## src/rtl/bus_direction_arbiter_if.sv

```systemverilog
// Bus direction arbiter handshake bundle.
// Requests, grants, inbound handshake, outbound drive, beat indices.
interface bus_direction_arbiter_if #(
  parameter int IDX_W = 3
);
  logic             rd_req;
  logic             rd_grant;
  logic             rd_done;
  logic             wr_req;
  logic             wr_grant;
  logic             wr_done;
  logic             bus_valid;
  logic             bus_ready;
  logic             driving_busses;
  logic             output_valid;
  logic [IDX_W-1:0] rd_beat_idx;
  logic [IDX_W-1:0] wr_beat_idx;
  logic             busy;

  modport master (
    input  rd_req, wr_req, bus_valid,
    output rd_grant, rd_done, wr_grant, wr_done,
    output bus_ready, driving_busses, output_valid,
    output rd_beat_idx, wr_beat_idx, busy
  );

  modport slave (
    output rd_req, wr_req, bus_valid,
    input  rd_grant, rd_done, wr_grant, wr_done,
    input  bus_ready, driving_busses, output_valid,
    input  rd_beat_idx, wr_beat_idx, busy
  );
endinterface

```

## src/rtl/bus_direction_arbiter.sv

```systemverilog
// Shares one bidirectional bus between read and write bursts.
// Round-robin burst grants with turnaround dead cycles.
module bus_direction_arbiter #(
  parameter int RD_BURST          = 6,
  parameter int WR_BURST          = 6,
  parameter int TURNAROUND_CYCLES = 1,
  parameter int IDX_W             = 3
) (
  input logic clk,
  input logic arst_n_in,
  bus_direction_arbiter_if.master bus
);

  localparam int TW =
    (TURNAROUND_CYCLES > 1) ? $clog2(TURNAROUND_CYCLES) : 1;

  typedef enum logic [1:0] {
    IDLE, TURN, READ, WRITE
  } state_t;

  typedef enum logic {
    DIR_RD, DIR_WR
  } dir_t;

  state_t           state_q, state_d;
  dir_t             last_dir_q, last_dir_d;
  dir_t             last_grant_q, last_grant_d;
  dir_t             pending_q, pending_d;
  dir_t             sel;
  logic [TW-1:0]    turn_cnt_q, turn_cnt_d;
  logic [IDX_W-1:0] rd_cnt_q, rd_cnt_d;
  logic [IDX_W-1:0] wr_cnt_q, wr_cnt_d;

  // State and counter registers, synchronous active-low reset
  always_ff @(posedge clk) begin
    if (!arst_n_in) begin
      state_q      <= IDLE;
      last_dir_q   <= DIR_RD;
      last_grant_q <= DIR_WR;
      pending_q    <= DIR_RD;
      turn_cnt_q   <= '0;
      rd_cnt_q     <= '0;
      wr_cnt_q     <= '0;
    end else begin
      state_q      <= state_d;
      last_dir_q   <= last_dir_d;
      last_grant_q <= last_grant_d;
      pending_q    <= pending_d;
      turn_cnt_q   <= turn_cnt_d;
      rd_cnt_q     <= rd_cnt_d;
      wr_cnt_q     <= wr_cnt_d;
    end
  end

  // Arbitration, turnaround, beat counting and bus outputs
  always_comb begin
    state_d            = state_q;
    last_dir_d         = last_dir_q;
    last_grant_d       = last_grant_q;
    pending_d          = pending_q;
    turn_cnt_d         = turn_cnt_q;
    rd_cnt_d           = rd_cnt_q;
    wr_cnt_d           = wr_cnt_q;
    sel                = DIR_RD;
    bus.rd_grant       = 1'b0;
    bus.rd_done        = 1'b0;
    bus.wr_grant       = 1'b0;
    bus.wr_done        = 1'b0;
    bus.bus_ready      = 1'b0;
    bus.driving_busses = 1'b0;
    bus.output_valid   = 1'b0;
    bus.rd_beat_idx    = '0;
    bus.wr_beat_idx    = '0;
    bus.busy           = (state_q != IDLE);

    unique case (state_q)
      IDLE: begin
        if (bus.rd_req && bus.wr_req)
          sel = (last_grant_q == DIR_RD) ? DIR_WR : DIR_RD;
        else
          sel = bus.wr_req ? DIR_WR : DIR_RD;
        if (arst_n_in && (bus.rd_req || bus.wr_req)) begin
          bus.rd_grant = (sel == DIR_RD);
          bus.wr_grant = (sel == DIR_WR);
          last_grant_d = sel;
          if (sel == last_dir_q) begin
            state_d = (sel == DIR_WR) ? WRITE : READ;
          end else begin
            state_d    = TURN;
            pending_d  = sel;
            turn_cnt_d = '0;
          end
        end
      end
      TURN: begin
        turn_cnt_d = turn_cnt_q + TW'(1);
        if (turn_cnt_q == TW'(TURNAROUND_CYCLES - 1)) begin
          turn_cnt_d = '0;
          last_dir_d = pending_q;
          state_d    = (pending_q == DIR_WR) ? WRITE : READ;
        end
      end
      READ: begin
        bus.bus_ready   = 1'b1;
        bus.rd_beat_idx = rd_cnt_q;
        if (bus.bus_valid) begin
          rd_cnt_d = rd_cnt_q + IDX_W'(1);
          if (rd_cnt_q == IDX_W'(RD_BURST - 1)) begin
            bus.rd_done = arst_n_in;
            rd_cnt_d    = '0;
            state_d     = IDLE;
          end
        end
      end
      WRITE: begin
        bus.driving_busses = 1'b1;
        bus.output_valid   = 1'b1;
        bus.wr_beat_idx    = wr_cnt_q;
        wr_cnt_d           = wr_cnt_q + IDX_W'(1);
        if (wr_cnt_q == IDX_W'(WR_BURST - 1)) begin
          bus.wr_done = arst_n_in;
          wr_cnt_d    = '0;
          state_d     = IDLE;
        end
      end
      default: state_d = IDLE;
    endcase
  end

endmodule

```

## src/flat_wrapper.sv

```systemverilog
// flat-port wrapper written by rule: the top's interface ports become plain ports
module bus_direction_arbiter_flat 
#(
  parameter int RD_BURST          = 6,
  parameter int WR_BURST          = 6,
  parameter int TURNAROUND_CYCLES = 1,
  parameter int IDX_W             = 3
)
  (clk, arst_n_in, bus_rd_req, bus_wr_req, bus_bus_valid, bus_rd_grant, bus_rd_done, bus_wr_grant, bus_wr_done, bus_bus_ready, bus_driving_busses, bus_output_valid, bus_rd_beat_idx, bus_wr_beat_idx, bus_busy);
  bus_direction_arbiter_if #(.IDX_W(IDX_W)) bus_i ();
  input logic clk;
  input logic arst_n_in;
  input wire logic [$bits(bus_i.rd_req)-1:0] bus_rd_req;
  input wire logic [$bits(bus_i.wr_req)-1:0] bus_wr_req;
  input wire logic [$bits(bus_i.bus_valid)-1:0] bus_bus_valid;
  output wire logic [$bits(bus_i.rd_grant)-1:0] bus_rd_grant;
  output wire logic [$bits(bus_i.rd_done)-1:0] bus_rd_done;
  output wire logic [$bits(bus_i.wr_grant)-1:0] bus_wr_grant;
  output wire logic [$bits(bus_i.wr_done)-1:0] bus_wr_done;
  output wire logic [$bits(bus_i.bus_ready)-1:0] bus_bus_ready;
  output wire logic [$bits(bus_i.driving_busses)-1:0] bus_driving_busses;
  output wire logic [$bits(bus_i.output_valid)-1:0] bus_output_valid;
  output wire logic [$bits(bus_i.rd_beat_idx)-1:0] bus_rd_beat_idx;
  output wire logic [$bits(bus_i.wr_beat_idx)-1:0] bus_wr_beat_idx;
  output wire logic [$bits(bus_i.busy)-1:0] bus_busy;
  assign bus_i.rd_req = bus_rd_req;
  assign bus_i.wr_req = bus_wr_req;
  assign bus_i.bus_valid = bus_bus_valid;
  assign bus_rd_grant = bus_i.rd_grant;
  assign bus_rd_done = bus_i.rd_done;
  assign bus_wr_grant = bus_i.wr_grant;
  assign bus_wr_done = bus_i.wr_done;
  assign bus_bus_ready = bus_i.bus_ready;
  assign bus_driving_busses = bus_i.driving_busses;
  assign bus_output_valid = bus_i.output_valid;
  assign bus_rd_beat_idx = bus_i.rd_beat_idx;
  assign bus_wr_beat_idx = bus_i.wr_beat_idx;
  assign bus_busy = bus_i.busy;
  bus_direction_arbiter #(.RD_BURST(RD_BURST), .WR_BURST(WR_BURST), .TURNAROUND_CYCLES(TURNAROUND_CYCLES), .IDX_W(IDX_W)) u_core (.clk(clk), .arst_n_in(arst_n_in), .bus(bus_i));
endmodule
```

## config.mk

```make
export PLATFORM = asap7
export DESIGN_NAME = bus_direction_arbiter_flat
export DESIGN_NICKNAME = d
export VERILOG_FILES = /design/src/rtl/bus_direction_arbiter_if.sv /design/src/rtl/bus_direction_arbiter.sv /design/src/flat_wrapper.sv
export SDC_FILE = /design/constraint.sdc
export NUM_CORES = 1
export LEC_CHECK = 0
export ABC_AREA = 1
export BUFFER_PORTS_ARGS = -buffer_cell BUFx2_ASAP7_75t_R
export CAP_MARGIN = 30
export CORE_UTILIZATION = 50
export CORNER = WC
export DETAILED_ROUTE_END_ITERATION = 7
export PLACE_DENSITY = 0.87
export SYNTH_ARGS = -nofsm -noshare
export SYNTH_HDL_FRONTEND = slang
export SYNTH_SLANG_ARGS = --single-unit
```

## constraint.sdc

```tcl
# times in ps, capacitances in fF
create_clock -name clk -period 340 [get_ports clk]
set_input_delay 34 -clock clk [delete_from_list [all_inputs] [get_ports clk]]
set_output_delay 34 -clock clk [all_outputs]
set_load 5 [all_outputs]
```

==> parameters.txt, run 1 <==
Parameter                              Value

Logic synthesis
  Post-Synthesis Mean Instance Area ... 0.118 um^2
  Most area-consuming cells after synthesis ... DFFHQNx1_ASAP7_75t_R (29%), AOI21x1_ASAP7_75t_R (9.5%), NOR2x1_ASAP7_75t_R (8.7%)
  Leading area contributor after synthesis ... DFFHQNx1_ASAP7_75t_R
  Syn_nets ... 99
  Cell count after synthesis ... 94
  Netlist Area Pre-Place ... 11.1 um^2
  Most frequent cell after synthesis ... INVx1_ASAP7_75t_R
  Yosys warning count ... 1
  Fraction of synthesized cell area taken by the top area cell type ... 29.0%
  Share of flip-flops with an asynchronous set or reset ... 0%
  Prevailing post-synth register cell ... DFFHQNx1_ASAP7_75t_R
  Commonest cells post-synth ... INVx1_ASAP7_75t_R (14), DFFHQNx1_ASAP7_75t_R (11), NOR2x1_ASAP7_75t_R (11), AOI21x1_ASAP7_75t_R (9), OAI21x1_ASAP7_75t_R (7)
  Part of the Yosys area used for sequential elements ... 29.0%
  Library cells used by synthesis ... 22
  Register bit total from synthesis ... 11

Final layout
  Filler cell count in the final layout ... 114
  Fraction of final layout cells sized beyond drive strength 1 ... 48.1%
  Diode insertion count for antenna repair ... 0
  Share of the core filled with cells in the final layout ... 72.8%
  Area delta synth->final ... 40.5%
  Count of placed standard cells in the final layout, fillers left out ... 163
  Number of nets in the final layout ... 135
  Area of the multi-input gates ... 6.56 um^2
  Area of all sequential standard cells ... 3.21 um^2

Power
  Max IR drop VDD ... 0.00224 V
  Leakage power figure ... 253 nW
  Final Power ... 0.0843 mW
  Power density cells ... 5430 nW/um^2

Clocking
  Max clock buf depth ... 2
  Clock-pin slew on the worst setup and hold paths ... 36 ps
  Root Buffer Master ... BUFx2_ASAP7_75t_R
  Clock buffers created by TritonCTS ... 3
  H-tree levels ... 1
  Number of clock sinks seen by CTS ... 11
  Hold-fix buffer count after cts ... 0
  Later-pin clock latency in the skew report ... 61 ps
  TritonCTS clock tree ... done

Floorplan
  Number of cell rows ... 17
  Core outline area ... 21.3 um^2
  Die H ... 6.70 um
  Effective utilization at floorplan ... 51.8%
  Horizontal extent of the die ... 6.70 um
  Number of top-level pins ... 19
  Die area ... 44.9 um^2

Setup path
  Signal arrival time at the worst endpoint ... 336 ps
  Stage delay of the slowest cell on the critical path ... 105 ps
  Ordered cell list for the critical path ... BUFx6f -> NOR2x2 -> AND2x4 -> AND4x2 -> BUFx6f
  Data required time of the critical path ... 306 ps
  Cell mode on critical path ... BUFx6f_ASAP7_75t_R
  Endpoint kind of the worst setup timing path ... output port
  Cell with the largest stage delay on the worst path ... DFFHQNx1_ASAP7_75t_R
  Critical path class ... flop to output port
  Crit start category ... flop
  Maximum fanout count along the critical path ... 3

Placed design
  DP Worst Slack ... 28.4 ps
  Last weighted congestion value of the routability-driven placer ... 0.521
  Sum of net half-perimeters after detailed placement ... 158 um
  Cell total after placement ... 146
  Count of port buffers added during placement ... 18

Timing
  Final-report max-slew violation count ... 0
  Number of setup violations in the final report ... 9
  Worst Slack Setup Final ... -30.1 ps
  RSZ-0062 raised after global routing ... true
  Tightest slew margin relative to the limit ... 59.1%
  Largest clock skew in the final design ... 5.28 ps
  Hold Fails Final Rpt ... 0
  Clock period minus final worst setup slack ... 370 ps
  Period utilisation layout ... 109%
  Maximum clock frequency ... 2.70 GHz
  Transition at the pin with the smallest max-transition slack ... 131 ps

GRT
  Total Routing Usage GR ... 6.43%
  First-pass GRT wire length ... 354 um
  Via count of the first global-routing pass ... 906
  Global-route congestion overflow total ... 0
  Maximum number of pins on one net before global-route repair ... 9

Drt
  Detailed router's first-iteration violation count ... 4
  M3 layer wire length in the routed design ... 120 um
  Total routed wire length on the M2 layer ... 74 um
  Remaining DRCs ... 0
  Sum of routed wire length over all layers ... 222 um
  DR pass1 iterations ... 2
  Post-route antenna net violation count ... 0
  Via count of the routed design ... 879
  Routed wl M4 ... 19 um
  Detail-routed via count per cell ... 5.39
  Mean routed wirelength per cell ... 1.36 um

Worst hold path
  Kind of path behind the tightest hold check ... primary input to flop

Status
  Status ... complete, but fails checks
  Failing checks ... negative setup slack

Run
  Number of violations of the max-capacitance limit ... 0
## logic make-up (layout without fill, tap and decap cells)
family	after synthesis	after routing	share of synthesized area [%]
and+or+nand+nor	36	36	31.9
AOI/OAI and AO/OA	22	22	21.9
buffers and inverters	22	57	12.8
DFF	11	11	29.0
xor gates and xnor gates	3	3	4.35
## critical path, delay by kind of cell, from the launching register on
family                 cells  cell delay [ps]
AND/OR/NAND/NOR            3               98
buffers and inverters      2               71
flip-flops                 1              105
## flip-flops by register name, indices dropped and copies added, names as in the netlist
signal / cells
u_core.rd_cnt_q: 3
u_core.wr_cnt_q: 3
u_core.state_q: 2
u_core.pending_q: 1
u_core.last_dir_q: 1
u_core.last_grant_q: 1
## power breakdown
group | internal, mW | switching (mW)
Combinational | 0.0136 | 0.0165
Sequential | 0.0323 | 0.00177
Clock | 0.00927 | 0.0105
Total | 0.0552 | 0.0288
## placed cells by master (no fill, tap or decap), types with 2 or more instances in the layout
cell type	instances
AND2x2_ASAP7_75t_R	3
OAI21x1_ASAP7_75t_R	7
AO21x1_ASAP7_75t_R	4
OR3x1_ASAP7_75t_R	4
DFFHQNx1_ASAP7_75t_R	11
XOR2x2_ASAP7_75t_R	3
NOR2x1_ASAP7_75t_R	11
AND2x4_ASAP7_75t_R	4
NOR2x2_ASAP7_75t_R	3
NAND2x1_ASAP7_75t_R	6
INVx2_ASAP7_75t_R	3
BUFx3_ASAP7_75t_R	9
BUFx6f_ASAP7_75t_R	9
AOI21x1_ASAP7_75t_R	9
OA21x2_ASAP7_75t_R	2
BUFx2_ASAP7_75t_R	20
INVx1_ASAP7_75t_R	13
## metrics by stage
| stage | hold slack (ps) | setup TNS, ps | cell area (um^2) |
|---|---|---|---|
| final | 10.4 | -112 | 15.5 |
| after global routing | 11.3 | -187 | 15.5 |
| after CTS | 10.8 | -105 | 14.6 |
| after floorplan | 57.3 | 0 | 11.1 |
| after detailed placement | 79.4 | 0 | 13.2 |
| after global placement | 78.0 | 0 | 13.2 |
## worst paths after layout
kind                             end  slack (ps)         startpoint  cells after the start
hold / removal      u_core.pending_q          10          arst_n_in                      3
setup reg to reg  u_core.wr_cnt_q[1]          -3  u_core.state_q[1]                      7
hold reg to reg     u_core.pending_q          80   u_core.pending_q                      1
setup / recovery         bus_wr_done         -30  u_core.state_q[1]                      5
## repair_timing
action,4_1_cts,5_1_grt
setup buffers,8,5
pin swaps,4,3
gates resized for setup,25,9
setup endpoints to repair,8,14
## area by class of cell
type	count	area share [%]
Clock buffer	4	1.88
Inverter	18	6.10
Timing Repair Buffer	35	22.7
Tap cell	34	6.38
Sequential cell	11	20.7
Multi-Input combinational cell	61	42.3
## metal layers
metal / track usage, % / part of all wire, % / vias to the layer above
M4: 2.53 / 8.6 / 12
M6: 0 / 0 / 0
M1: - / - / 360
M5: 2.89 / 3.6 / 0
M3: 13.9 / 54 / 45
M2: 12.0 / 33 / 462
M7: 0 / 0 / -
(Power assumes the default switching activity.)
==> run 2: changes to the inputs <==
Settings changed: CAP_MARGIN 30 to 20, PLACE_DENSITY 0.87 to 0.8, SLEW_MARGIN set to 15.
==> parameters.txt, run 2 (synthesized netlist as in run 1, its figures left out) <==
Parameter                              Value

Clocking
  Root Buffer Master ... BUFx2_ASAP7_75t_R
  H-tree levels ... 1 (unchanged)
  TritonCTS clock tree ... done
  Later-pin clock latency in the skew report ... 60 ps (about the same)
  Number of clock sinks seen by CTS ... 11 (unchanged)
  Clock buffers created by TritonCTS ... 3 (unchanged)
  Clock-pin slew on the worst setup and hold paths ... 33 ps (-2 ps)
  Max clock buf depth ... 2 (unchanged)

Worst hold path
  Hold_sp ... arst_n_in
  Kind of path behind the tightest hold check ... primary input to flop
  Depth of the worst hold-timing path ... 3 (unchanged)
  Hold Path End ... u_core.pending_q

Timing
  Largest clock skew in the final design ... 3.93 ps (-1.34 ps)
  Transition at the pin with the smallest max-transition slack ... 136 ps (+4.65 ps)
  Number of setup violations in the final report ... 10 (+1)
  Final-report max-slew violation count ... 0 (unchanged)
  Maximum clock frequency ... 2.72 GHz (+0.62%)
  Worst Slack Setup Final ... -27.8 ps (+2.26 ps)
  RSZ-0062 raised after global routing ... true
  Summed negative setup slack over all endpoints ... -165 ps (-53.0 ps)
  Period utilisation layout ... 108% (-0.67 points)
  Clock period minus final worst setup slack ... 368 ps (-2.26 ps)
  Tightest slew margin relative to the limit ... 57.6% (-1.5 points)
  Hold Fails Final Rpt ... 0 (unchanged)

GRT
  Maximum number of pins on one net before global-route repair ... 9 (unchanged)
  GR Layer Usage M2 ... 11.9% (-0.16 points)
  Via count of the first global-routing pass ... 805 (-11%)
  Global-route congestion overflow total ... 0 (unchanged)
  M4 Track Usage GR ... 2.92% (+0.39 points)
  Total Routing Usage GR ... 6.03% (-0.40 points)
  Global-route M3 utilization ... 11.5% (-2.4 points)
  First-pass GRT wire length ... 326 um (-7.9%)
  Highest-utilization routing layer at the global route stage ... M2

Setup path
  Maximum fanout count along the critical path ... 4 (+1)
  Critical register-to-register path startpoint ... u_core.state_q[1]
  Capture instance of the worst register-to-register path ... u_core.wr_cnt_q[1]
  Signal arrival time at the worst endpoint ... 334 ps (-2 ps)
  Critical path class ... flop to output port
  Crit start category ... flop
  Data required time of the critical path ... 306 ps (about the same)
  Stage delay of the slowest cell on the critical path ... 107 ps (+2 ps)
  Cell with the largest stage delay on the worst path ... DFFHQNx1_ASAP7_75t_R
  Ordered cell list for the critical path ... BUFx3 -> NAND2x2 -> INVx2 -> AND4x1 -> BUFx3
  Count of cells along the worst register-to-register path ... 7 (unchanged)
  Cell mode on critical path ... BUFx3_ASAP7_75t_R
  FF-to-FF setup slack ... 0.4 ps (+3 ps)
  Endpoint kind of the worst setup timing path ... output port

Power
  Max IR drop VDD ... 0.00204 V (-9.2%)
  Power density cells ... 5320 nW/um^2 (-1.9%)
  Final Power ... 0.0855 mW (+1.5%)
  Leakage power figure ... 276 nW (+8.8%)

Final layout
  Area delta synth->final ... 45.4%
  Number of nets in the final layout ... 138 (+2.2%)
  Most common cell after layout, fill and taps aside ... BUFx2_ASAP7_75t_R
  Diode insertion count for antenna repair ... 0 (unchanged)
  Share of the core filled with cells in the final layout ... 75.4% (+2.5 points)
  Commonest cells after routing, fill and taps aside ... BUFx2_ASAP7_75t_R (21), INVx1_ASAP7_75t_R (13), NOR2x1_ASAP7_75t_R (11), BUFx6f_ASAP7_75t_R (11), DFFHQNx1_ASAP7_75t_R (11)
  Count of placed standard cells in the final layout, fillers left out ... 166 (+1.8%)
  Registers with the most flip-flops ... u_core.rd_cnt_q x3, u_core.wr_cnt_q x3, u_core.state_q x2
  Post-layout instance area ... 16.1 um^2 (+3.5%)
  Fraction of final layout cells sized beyond drive strength 1 ... 49.2% (+1.2 points)

Floorplan
  Horizontal extent of the die ... 6.70 um (unchanged)
  Number of cell rows ... 17 (unchanged)
  Effective utilization at floorplan ... 51.8% (unchanged)
  Core outline area ... 21.3 um^2 (unchanged)
  Die area ... 44.9 um^2 (unchanged)
  Die H ... 6.70 um (unchanged)
  Number of top-level pins ... 19 (unchanged)

Placed design
  Sum of net half-perimeters after detailed placement ... 155 um (-1.8%)
  Last weighted congestion value of the routability-driven placer ... 0.471 (-9.6%)
  Cell total after placement ... 145 (-0.68%)
  Dpl cell area ... 13.1 um^2 (-0.55%)
  Count of port buffers added during placement ... 18 (unchanged)

Run
  Number of violations of the max-capacitance limit ... 0 (unchanged)

Drt
  DR pass1 iterations ... 2 (unchanged)
  Detailed router's first-iteration violation count ... 3 (-1)
  Via count of the routed design ... 867 (-1.4%)
  Post-route antenna net violation count ... 0 (unchanged)
  Mean routed wirelength per cell ... 1.34 um (-1.8%)
  Sum of routed wire length over all layers ... 222 um (unchanged)
  Detail-routed via count per cell ... 5.22 (-3.1%)
  Remaining DRCs ... 0 (unchanged)

Status
  Status ... complete, but fails checks
  Failing checks ... negative setup slack
-- run 2: final cells by class --
| cell class | instances | area (um^2) |
|---|---|---|
| timing repair buffer | 38 | 4.07 |
| clock buffer | 4 | 0.292 |
| inverter | 18 | 0.948 |
| multi-input combinational | 61 | 6.56 |
| tap | 34 | 0.991 |
| sequential | 11 | 3.21 |
| fill | 114 | 5.25 |
-- run 2: worst max-delay path by stage --
| stage | slack [ps] | cells after the start | from | endpoint |
|---|---|---|---|---|
| 2_1_floorplan | 4 | 4 | u_core.state_q[0] | bus_wr_done |
| 3_3_place_gp | 33 | 5 | u_core.state_q[0] | bus_rd_done |
| 3_5_place_dp | 28 | 5 | u_core.state_q[0] | u_core.rd_cnt_q[2] |
| 4_1_cts | -28 | 5 | u_core.state_q[0] | bus_rd_done |
| 5_1_grt | -38 | 5 | u_core.state_q[0] | bus_rd_done |
| 6_report | -28 | 5 | u_core.state_q[0] | bus_rd_done |
-- run 2: metrics by stage --
stage | setup WS, ps | hold WS, ps
after global placement | 32.9 | 80.7
final | -27.8 | 12.4
after CTS | -28.5 | 12.3
after global routing | -38.2 | 12.8
after detailed placement | 28.3 | 80.1
after floorplan | 4.15 | 57.3
-- run 2: metal layers --
layer | share of wire [%] | wire length (um)
M2 | 37 | 82
M3 | 50 | 111
M4 | 8.1 | 18
M5 | 4.1 | 9
M6 | 0 | 0
M7 | 0 | 0
-- run 2: what timing repair did --
action | CTS | global route
setup endpoints to repair | 8 | 15
gates resized for setup | 17 | 27
setup buffers | 11 | 6
pin swaps | 4 | 3
hold buffers | 0 | 0
-- run 2: where the power goes --
group / switching (mW) / internal [mW]
combinational: 0.0168 / 0.0148
sequential: 0.00184 / 0.0323
clock: 0.0102 / 0.00926
total: 0.0289 / 0.0564
-- run 2: critical path, delay by kind of cell, from the launching register on --
kind | cells | cell delay [ps]
buffers and inverters | 3 | 102
and+or+nand+nor | 2 | 64
DFF | 1 | 107
==> run 3: changes to the inputs <==
Settings changed: ABC_AREA 1 to unset, HOLD_SLACK_MARGIN set to 6.0, PLACE_DENSITY 0.8 to 0.81.
Clock period 340 ps to 380 ps, I/O delays scaled along.
==> parameters.txt, run 3 <==
Parameter                              Value

Status
  Status ... complete, no violations

Logic synthesis
  Yosys warning count ... 1 (unchanged)
  Most frequent cell after synthesis ... INVx1_ASAP7_75t_R
  Syn_nets ... 94 (-5.1%)
  Library cells used by synthesis ... 22 (unchanged)
  Share of flip-flops with an asynchronous set or reset ... 0% (unchanged)
  Commonest cells post-synth ... INVx1_ASAP7_75t_R (14), OA21x2_ASAP7_75t_R (13), DFFHQNx1_ASAP7_75t_R (11), AND3x1_ASAP7_75t_R (9), AND2x2_ASAP7_75t_R (6)
  Register bit total from synthesis ... 11 (unchanged)
  Prevailing post-synth register cell ... DFFHQNx1_ASAP7_75t_R
  Cell count after synthesis ... 89 (-5.3%)
  Netlist Area Pre-Place ... 10.2 um^2 (-7.7%)
  Part of the Yosys area used for sequential elements ... 31.4% (+2.4 points)
  Fraction of synthesized cell area taken by the top area cell type ... 31.4% (+2.4 points)
  Most area-consuming cells after synthesis ... DFFHQNx1_ASAP7_75t_R (31%), OA21x2_ASAP7_75t_R (13%), AND3x1_ASAP7_75t_R (7.7%)
  Post-Synthesis Mean Instance Area ... 0.115 um^2 (-2.5%)
  Leading area contributor after synthesis ... DFFHQNx1_ASAP7_75t_R

Drt
  Remaining DRCs ... 0 (unchanged)
  Via count of the routed design ... 832 (-4.0%)
  Post-route antenna net violation count ... 0 (unchanged)
  Sum of routed wire length over all layers ... 193 um (-13%)
  Detailed router's first-iteration violation count ... 22 (+19)
  Mean routed wirelength per cell ... 1.31 um (-1.8%)
  Detail-routed via count per cell ... 5.66 (+8.4%)
  DR pass1 iterations ... 3 (+1)

Floorplan
  Die area ... 42.5 um^2 (-5.4%)
  Effective utilization at floorplan ... 52.7% (+0.86 points)
  Die H ... 6.52 um (-2.7%)
  Number of cell rows ... 16 (-1)
  Horizontal extent of the die ... 6.52 um (-2.7%)
  Number of top-level pins ... 19 (unchanged)
  Core outline area ... 19.4 um^2 (-9.2%)

Timing
  Largest clock skew in the final design ... 4.31 ps (+0.371 ps)
  RSZ-0062 raised after global routing ... false
  Period utilisation layout ... 96.7%
  Hold Fails Final Rpt ... 0 (unchanged)
  Final-report max-slew violation count ... 0 (unchanged)
  Maximum clock frequency ... 2.72 GHz
  Number of setup violations in the final report ... 0 (-10)
  Summed negative setup slack over all endpoints ... 0 ps (+165 ps)
  Tightest slew margin relative to the limit ... 74.1% (+16 points)
  Clock period minus final worst setup slack ... 367 ps
  Transition at the pin with the smallest max-transition slack ... 82.8 ps (-52.7 ps)

Final layout
  Count of placed standard cells in the final layout, fillers left out ... 147 (-11%)
  Number of nets in the final layout ... 121 (-12%)
  Diode insertion count for antenna repair ... 0 (unchanged)
  Registers with the most flip-flops ... u_core.rd_cnt_q x3, u_core.wr_cnt_q x3, u_core.state_q x2
  Commonest cells after routing, fill and taps aside ... BUFx2_ASAP7_75t_R (27), INVx1_ASAP7_75t_R (14), OA21x2_ASAP7_75t_R (13)
  Fraction of final layout cells sized beyond drive strength 1 ... 55.7% (+6.4 points)
  Area delta synth->final ... 27.6%
  Most common cell after layout, fill and taps aside ... BUFx2_ASAP7_75t_R

Power
  Power density cells ... 5370 nW/um^2 (+0.94%)
  Leakage power figure ... 192 nW (-30%)
  Max IR drop VDD ... 0.00191 V (-6.1%)
  Final Power ... 0.0700 mW (-18%)

GRT
  Via count of the first global-routing pass ... 796 (-1.1%)
  Maximum number of pins on one net before global-route repair ... 17 (+8)
  Global-route congestion overflow total ... 0 (unchanged)
  First-pass GRT wire length ... 319 um (-2.1%)
  Total Routing Usage GR ... 6.04% (about the same)

Placed design
  Last weighted congestion value of the routability-driven placer ... 0.504 (+6.9%)
  Sum of net half-perimeters after detailed placement ... 149 um (-4.1%)
  Count of port buffers added during placement ... 18 (unchanged)
  Cell total after placement ... 137 (-5.5%)

Setup path
  Data required time of the critical path ... 342 ps (+36 ps)
  Top delay family on crit path ... simple AND/OR/NAND/NOR gates
  Crit start category ... flop
  Signal arrival time at the worst endpoint ... 329 ps (-4 ps)
  Stage delay of the slowest cell on the critical path ... 107 ps (about the same)
  Endpoint kind of the worst setup timing path ... output port
  Cell with the largest stage delay on the worst path ... DFFHQNx1_ASAP7_75t_R
  Critical path class ... flop to output port
  Count of cells along the worst register-to-register path ... 5 (-2)
  Ordered cell list for the critical path ... OR2x6 -> NOR2x2 -> AND4x1 -> BUFx3
  Buffering stage count on the worst path with inverters included ... 1 (-2)
  Number of logic stages on the critical path including buffering ... 4 (-1)
  Maximum fanout count along the critical path ... 5 (+1)

Worst hold path
  Kind of path behind the tightest hold check ... primary input to flop
  Depth of the worst hold-timing path ... 2 (-1)

Clocking
  Root Buffer Master ... BUFx2_ASAP7_75t_R
  Max clock buf depth ... 2 (unchanged)
  Hold-fix buffer count after cts ... 0 (unchanged)
  H-tree levels ... 1 (unchanged)
  Later-pin clock latency in the skew report ... 60 ps (about the same)
  Clock buffers created by TritonCTS ... 3 (unchanged)
  Clock-pin slew on the worst setup and hold paths ... 34 ps (about the same)
  Number of clock sinks seen by CTS ... 11 (unchanged)
  TritonCTS clock tree ... done

Run
  Number of violations of the max-capacitance limit ... 0 (unchanged)
## run 3: changes by cell type after synthesis, moves of 3 or more
cell,change
AOI21x1_ASAP7_75t_R,-9
XOR2x2_ASAP7_75t_R,-3
NOR2x1_ASAP7_75t_R,-6
OA21x2_ASAP7_75t_R,+11
AND3x1_ASAP7_75t_R,+8
OAI21x1_ASAP7_75t_R,-7
AO21x1_ASAP7_75t_R,-4
OA211x2_ASAP7_75t_R,+5
## run 3: final cells by class
cell class	instances	area, um^2
timing repair buffer	28	2.17
clock buffer	4	0.292
fill	112	6.34
tap	32	0.933
sequential	11	3.21
multi-input combinational	56	5.69
inverter	16	0.729
## run 3: per-layer routing
layer | part of all wire (%) | wire [um] | track usage, % | vias to the layer above
M7 | 0 | 0 | 0 | -
M6 | 0 | 0 | 0 | 0
M5 | 5.7 | 11 | 2.87 | 0
M4 | 9.3 | 18 | 3.30 | 17
M3 | 50 | 97 | 11.7 | 46
M2 | 34 | 66 | 11.8 | 424
M1 | - | - | - | 345
## run 3: timing repair
| item | CTS | global route |
|---|---|---|
| setup buffers | 5 | 1 |
| endpoints found under the setup margin | 3 | 1 |
| gates resized for setup | 4 | 3 |
| pin swaps | 1 | 0 |
## run 3: report_power, final
group / switching (mW) / internal [mW]
logic: 0.0101 / 0.0105
registers: 0.00190 / 0.0298
clock network: 0.00926 / 0.00829
## run 3: logic make-up (layout without fill, tap and decap cells)
kind of cell	after synthesis	after routing	share of synthesized area [%]
AO/OA/AOI/OAI	20	20	21.1
XOR/XNOR	1	1	1.57
buffers and inverters	22	48	13.0
flip-flops	11	11	31.4
AND/OR/NAND/NOR	35	35	32.9
## run 3: worst paths after layout
kind,start,end,slack (ps)
min,arst_n_in,u_core.wr_cnt_q[0],33
max reg2reg,u_core.state_q[1],u_core.wr_cnt_q[2],61
max,u_core.state_q[1],bus_wr_done,13
min reg2reg,u_core.wr_cnt_q[0],u_core.wr_cnt_q[0],116
## run 3: metrics by stage
| stage | setup slack, ps | hold WS (ps) | util, % | cell area, um^2 |
|---|---|---|---|---|
| floorplan | 52.2 | 83.3 | - | 10.2 |
| global placement | 61.8 | 99.6 | 62.7 | 12.1 |
| detailed placement | 59.2 | 102 | 62.7 | 12.1 |
| CTS | 1.37 | 31.7 | 66.5 | 12.9 |
| global route | 1.67 | 33.7 | 67.2 | 13.0 |
| finish | 12.6 | 33.0 | 67.2 | 13.0 |
## run 3: worst register-to-register path, delay by kind of cell (launching register included)
kind            cells  stage delay (ps)
flops               1              107
buf+inv             1               42
compound gates      1               33
simple gates        3              119
